**src/rtl/mem_req_responder.sv**
```systemverilog
// Memory-side responder for a byte-serial request bus.
// A request is an address high byte (bit 7 = write flag), an address low byte,
// and for writes one data byte. Reads return after WAIT_CYCLES wait states.
// Optional feature macro: MEM_RESP_WRAP_EN (addresses alias modulo MEM_DEPTH,
// rangeErr never asserts). Without it, addresses >= MEM_DEPTH are out of range.
module mem_req_responder #(
  parameter int unsigned ADDR_WIDTH  = 15,
  parameter int unsigned DATA_WIDTH  = 8,
  parameter int unsigned MEM_DEPTH   = 256,
  parameter int unsigned WAIT_CYCLES = 2
) (
  input  logic                  clk,
  input  logic                  reset,
  input  logic [DATA_WIDTH-1:0] busIn,
  input  logic                  reqValid,
  output logic [DATA_WIDTH-1:0] busOut,
  output logic                  respValid,
  output logic                  busy,
  output logic [ADDR_WIDTH-1:0] addrOut,
  output logic                  rangeErr
);

  localparam int unsigned IDX_W     = (MEM_DEPTH > 1) ? $clog2(MEM_DEPTH) : 1;
  localparam int unsigned HI_W      = ADDR_WIDTH - DATA_WIDTH;
  localparam logic [3:0]  WAIT_LAST = (WAIT_CYCLES > 0) ? 4'(WAIT_CYCLES - 1) : 4'd0;

  typedef enum logic [2:0] {
    IDLE,
    ADDR_LO,
    WDATA,
    WAIT,
    RESP
  } state_t;

  state_t                  state, state_n;
  logic [ADDR_WIDTH-1:0]   addr_n;
  logic                    wr_flag, wr_flag_n;
  logic [3:0]              cnt, cnt_n;
  logic [DATA_WIDTH-1:0]   bus_n;
  logic                    resp_n, err_n, busy_n;
  logic                    mem_we;
  logic [IDX_W-1:0]        idx;
  logic                    oor;
  logic [DATA_WIDTH-1:0]   mem [MEM_DEPTH];

  // addrOut doubles as the latched transaction address
  assign idx = addrOut[IDX_W-1:0];

`ifdef MEM_RESP_WRAP_EN
  assign oor = 1'b0;
`else
  assign oor = ({1'b0, addrOut} >= (ADDR_WIDTH + 1)'(MEM_DEPTH));
`endif

  // State and registered outputs; reset drops any partial request
  always_ff @(posedge clk) begin
    if (!reset) begin
      state     <= IDLE;
      addrOut   <= '0;
      wr_flag   <= 1'b0;
      cnt       <= '0;
      busOut    <= '0;
      respValid <= 1'b0;
      rangeErr  <= 1'b0;
      busy      <= 1'b0;
    end else begin
      state     <= state_n;
      addrOut   <= addr_n;
      wr_flag   <= wr_flag_n;
      cnt       <= cnt_n;
      busOut    <= bus_n;
      respValid <= resp_n;
      rangeErr  <= err_n;
      busy      <= busy_n;
    end
  end

  // RAM write port; contents are deliberately not cleared by reset
  always_ff @(posedge clk) begin
    if (reset && mem_we) begin
      mem[idx] <= busIn;
    end
  end

  // Next-state and next-output logic
  always_comb begin
    state_n   = state;
    addr_n    = addrOut;
    wr_flag_n = wr_flag;
    cnt_n     = cnt;
    bus_n     = busOut;
    resp_n    = 1'b0;
    err_n     = 1'b0;
    mem_we    = 1'b0;
    unique case (state)
      IDLE: begin
        if (reqValid) begin
          addr_n    = {busIn[HI_W-1:0], addrOut[DATA_WIDTH-1:0]};
          wr_flag_n = busIn[DATA_WIDTH-1];
          state_n   = ADDR_LO;
        end
      end
      ADDR_LO: begin
        if (reqValid) begin
          addr_n = {addrOut[ADDR_WIDTH-1:DATA_WIDTH], busIn};
          cnt_n  = '0;
          if (wr_flag)               state_n = WDATA;
          else if (WAIT_CYCLES == 0) state_n = RESP;
          else                       state_n = WAIT;
        end
      end
      WDATA: begin
        if (reqValid) begin
          mem_we  = !oor;
          bus_n   = busIn;
          resp_n  = 1'b1;
          err_n   = oor;
          state_n = IDLE;
        end
      end
      WAIT: begin
        if (cnt == WAIT_LAST) begin
          cnt_n   = '0;
          state_n = RESP;
        end else begin
          cnt_n = cnt + 1'b1;
        end
      end
      RESP: begin
        bus_n   = oor ? '0 : mem[idx];
        resp_n  = 1'b1;
        err_n   = oor;
        state_n = IDLE;
      end
      default: state_n = IDLE;
    endcase
    busy_n = (state_n != IDLE);
  end

endmodule

```
**config.mk**
```make
export PLATFORM = asap7
export DESIGN_NAME = mem_req_responder
export DESIGN_NICKNAME = d
export VERILOG_FILES = /design/src/rtl/mem_req_responder.sv
export SDC_FILE = /design/constraint.sdc
export NUM_CORES = 2
export LEC_CHECK = 0
export ABC_AREA = 1
export BUFFER_PORTS_ARGS = -buffer_cell BUFx2_ASAP7_75t_R
export CAP_MARGIN = 20
export CORE_MARGIN = 1
export CORE_UTILIZATION = 60
export CORNER = BC
export CTS_CLUSTER_SIZE = 8
export DETAILED_ROUTE_END_ITERATION = 10
export PLACE_DENSITY = 0.89
export SYNTH_ARGS = -nofsm -noshare
export SYNTH_HDL_FRONTEND = slang
export SYNTH_SLANG_ARGS = --single-unit
```
**constraint.sdc**
```tcl
# times in ps, capacitances in fF
create_clock -name clk -period 340 [get_ports clk]
set_input_delay 34 -clock clk [delete_from_list [all_inputs] [get_ports clk]]
set_output_delay 34 -clock clk [all_outputs]
set_load 2 [all_outputs]
```
==> impl_results.md <==
- RSZ-0062 raised after global routing: yes
- Achievable Freq: 2.72 GHz
- DRC Markers: 0
- Setup CP Type: flip-flop to flip-flop
- Clk Latency, worst-skew pair: between 100 and 150 ps
- Outcome: finished, violations left
- Io pins: 37
- Cell area after synthesis: 1470 µm²
- Worst Path Required: 429 ps
- DR top layer: M6
- First-pass GRT wire length: between 50 and 60 mm
- Fillers: 9531
- Final cycle utilization of the critical path: 108%
- Setup crit end kind: flip-flop
- Power Total: 28.4 mW
- CTS root buffer: BUFx16f
- Internal power: 22.4 mW
- Syn Nets: 11400
- CTS Buf Count: 311
- Slowest CP cell: DFFHQNx3
- Fin crit period: 368 ps
- Most frequent cells in the layout: AO21x1 (2594), NOR2x1 (2453), DFFHQNx1 (2085)
- Crit path DAT: 457 ps
- Die Area: 2650 µm²
- #FFs+latches synth: 2090
- Antenna-violating nets left: 0
- CTS tree: built
- Final setup vio count: 8
- Cell Chain, Critical Path: BUFx24 > BUFx3 > OR2x2 > AOI21x1 > AOI21x1 > AOI21x1 > NAND2x1 > AOI21x1 > OAI21x1 > AOI21x1 > OAI21x1 > AOI21x1
- Critical-path maximum fanout: slightly below 80
- Routed vias/inst: between 8 and 9
- Least-Margin Pin Slew: 227 ps
- Max_slew headroom: 29.2%
- Pleak: 1090 nW
- Synth Instances: 11400
- M3 Wirelength: between 15 and 20 mm
- Top FF cell, synth: DFFHQNx1
- Most common cell after layout, fill and taps aside: AO21x1
- Max-Cap Viols: 0
- DPL Wire Length: 21.0 mm
- Routed wl M4: 5.74 mm
- Clock power frac: 57.5%
- GRT overflow: 0
- Final hold vios: 0
- DRT iter0 DRCs: 2230
- Setup ws final: -28.2 ps
- P_sw: 6.02 mW
- Number of diodes: 0
- Largest net degree at the start of global routing: 79
- # rows: 182
- Core occupancy in the finished layout: 65.3%
- Max rail drop VDD: 0.00917 V
- Max-slew violations: 0
- Switch share: 21.1%
- Clk slew on worst S/H paths: between 8 and 9 ps
- FF-to-FF setup slack: -28 ps
- Initial Utilization: 60.4%
- Die W: ~51 µm
- Clock sink count: 2090
- DRT Wirelength: 34.6 mm
- Core area: 2430 µm²
- Startpoint types: flip-flop
- Syn-to-layout area delta: 8.09%
- Die Span Y: slightly above 50 µm
- Gate power share: 9.5%
- Vias: 102000
- Drt pass-1 iters: 6
- Min-delay worst type: input pin to flip-flop
- Number of global-route vias before repair: 91300
- Count of different cell masters after synthesis: 31
- Drt wl/cell: 2.97 µm
- CP peak stage delay: about 54 ps
- Post-synth ARST share: 0%
- Final nets: 11200
- Cell mode on critical path: AOI21x1
- IO Port Bufs: 36
- H-tree levels: 5
- Avg Inst Size Synth: between 0.1 and 0.15 µm²
- Sequential power share: approximately a third
- Power Dens Cells: ~18000 nW/µm²
- Final Wtd Congestion: 0.606
- Ys Warns: 1
- Clk_skew: 15.7 ps
- Clock tree buffer depth: 4
- Layout cell share with drive strength beyond 1: 16.4%
- Failing checks: setup timing
- GRT Overall Usage: between 10% and 20%
- M2 wire length: roughly 11 mm
- Post-synthesis sequential area ratio: ~42%
[cells in the mapped netlist, types with 12 or more instances]
cell | count | share of area (%)
OR2x2 | 247 | 1.5
AND3x1 | 16 | 0.095
AOI21x1 | 857 | 6.8
OAI21x1 | 642 | 5.1
BUFx6f | 17 | 0.17
NOR2x1 | 2455 | 15
OA21x2 | 475 | 3.3
BUFx2 | 773 | 3.8
BUFx3 | 163 | 0.97
BUFx4f | 29 | 0.23
BUFx4 | 12 | 0.084
OA22x2 | 13 | 0.13
OAI22x1 | 41 | 0.41
OR4x1 | 18 | 0.13
NAND2x1 | 373 | 2.2
DFFHQNx1 | 2090 | 42
NOR2x2 | 100 | 0.99
INVx1 | 261 | 0.78
AO21x1 | 2594 | 15
AND2x2 | 177 | 1.1
[power groups by stage]
stage                     registers (mW)  logic (mW)  clock network, mW
final                               9.40        2.69               16.4
after global routing                9.39        2.76               16.7
after CTS                           9.40        2.64               16.3
after detailed placement            9.64        2.61                  0
after global placement              9.64        2.59                  0
after floorplan                     9.63        2.18                  0
[worst max-delay path, delay by kind of cell, from the launching register on]
kind | cells | cell delay, ps
AOI/OAI and AO/OA | 8 | 107
buffers and inverters | 2 | 77
DFF | 1 | 54
and+or+nand+nor | 2 | 42
[sequential cells by signal, indices dropped and copies added, names as in the netlist, named ones only]
name,count
wr_flag,1
state,3
cnt,4
rangeErr,1
busy,1
addrOut,15
respValid,1
busOut,8
mem,2048
[cell families after synthesis]
kind of cell	share of synthesized area [%]
AO/OA/AOI/OAI	31.4
XOR/XNOR	0.0109
buffers and inverters	6.18
flip-flops	41.6
AND/OR/NAND/NOR	20.9
[layout make-up]
cell class	instances	area (µm²)	share of cell area [%]
Clock buffer	334	136	8.60
Clock inverter	6	1.06	0.0671
Inverter	265	11.8	0.745
Multi-Input combinational cell	8045	767	48.4
Sequential cell	2090	610	38.5
Tap cell	456	13.3	0.839
Timing Repair Buffer	447	46.6	2.94
[worst paths after layout]
path,start,endpoint,depth (start not counted)
hold reg to reg,busOut[4],busOut[4],2
hold / removal,busIn[2],mem[88][2],5
setup reg to reg,flip-flop,busOut[4],12
setup / recovery,flip-flop,busOut[4],12
[per-layer routing]
| layer | vias up | global-route usage [%] |
|---|---|---|
| M1 | 37300 | - |
| M2 | 55000 | 34.5 |
| M3 | 8675 | 31.4 |
| M4 | 947 | 4.94 |
| M5 | 19 | 3.47 |
| M6 | 0 | 0.00231 |
| M7 | - | 0.00207 |
[metrics by stage]
step	worst slack [ps]	area [µm²]	setup TNS, ps	cells	hold slack, ps
after detailed placement	20.9	1440	0	11300	46.3
final	-28.2	1590	-185	11600	22.6
after CTS	8.87	1590	0	11600	1.22
after floorplan	71.5	1470	0	11400	44.1
after global routing	-25.2	1590	-165	11600	15.4
after global placement	24.7	1440	0	11300	45.8
[repair_timing]
item	4_1_cts	5_1_grt
hold buffers	50	0
gates resized for setup	0	3
endpoints found under the hold margin	888	0
setup buffers	0	0
setup endpoints to repair	0	9
Power figures use the tool's default switching activity.
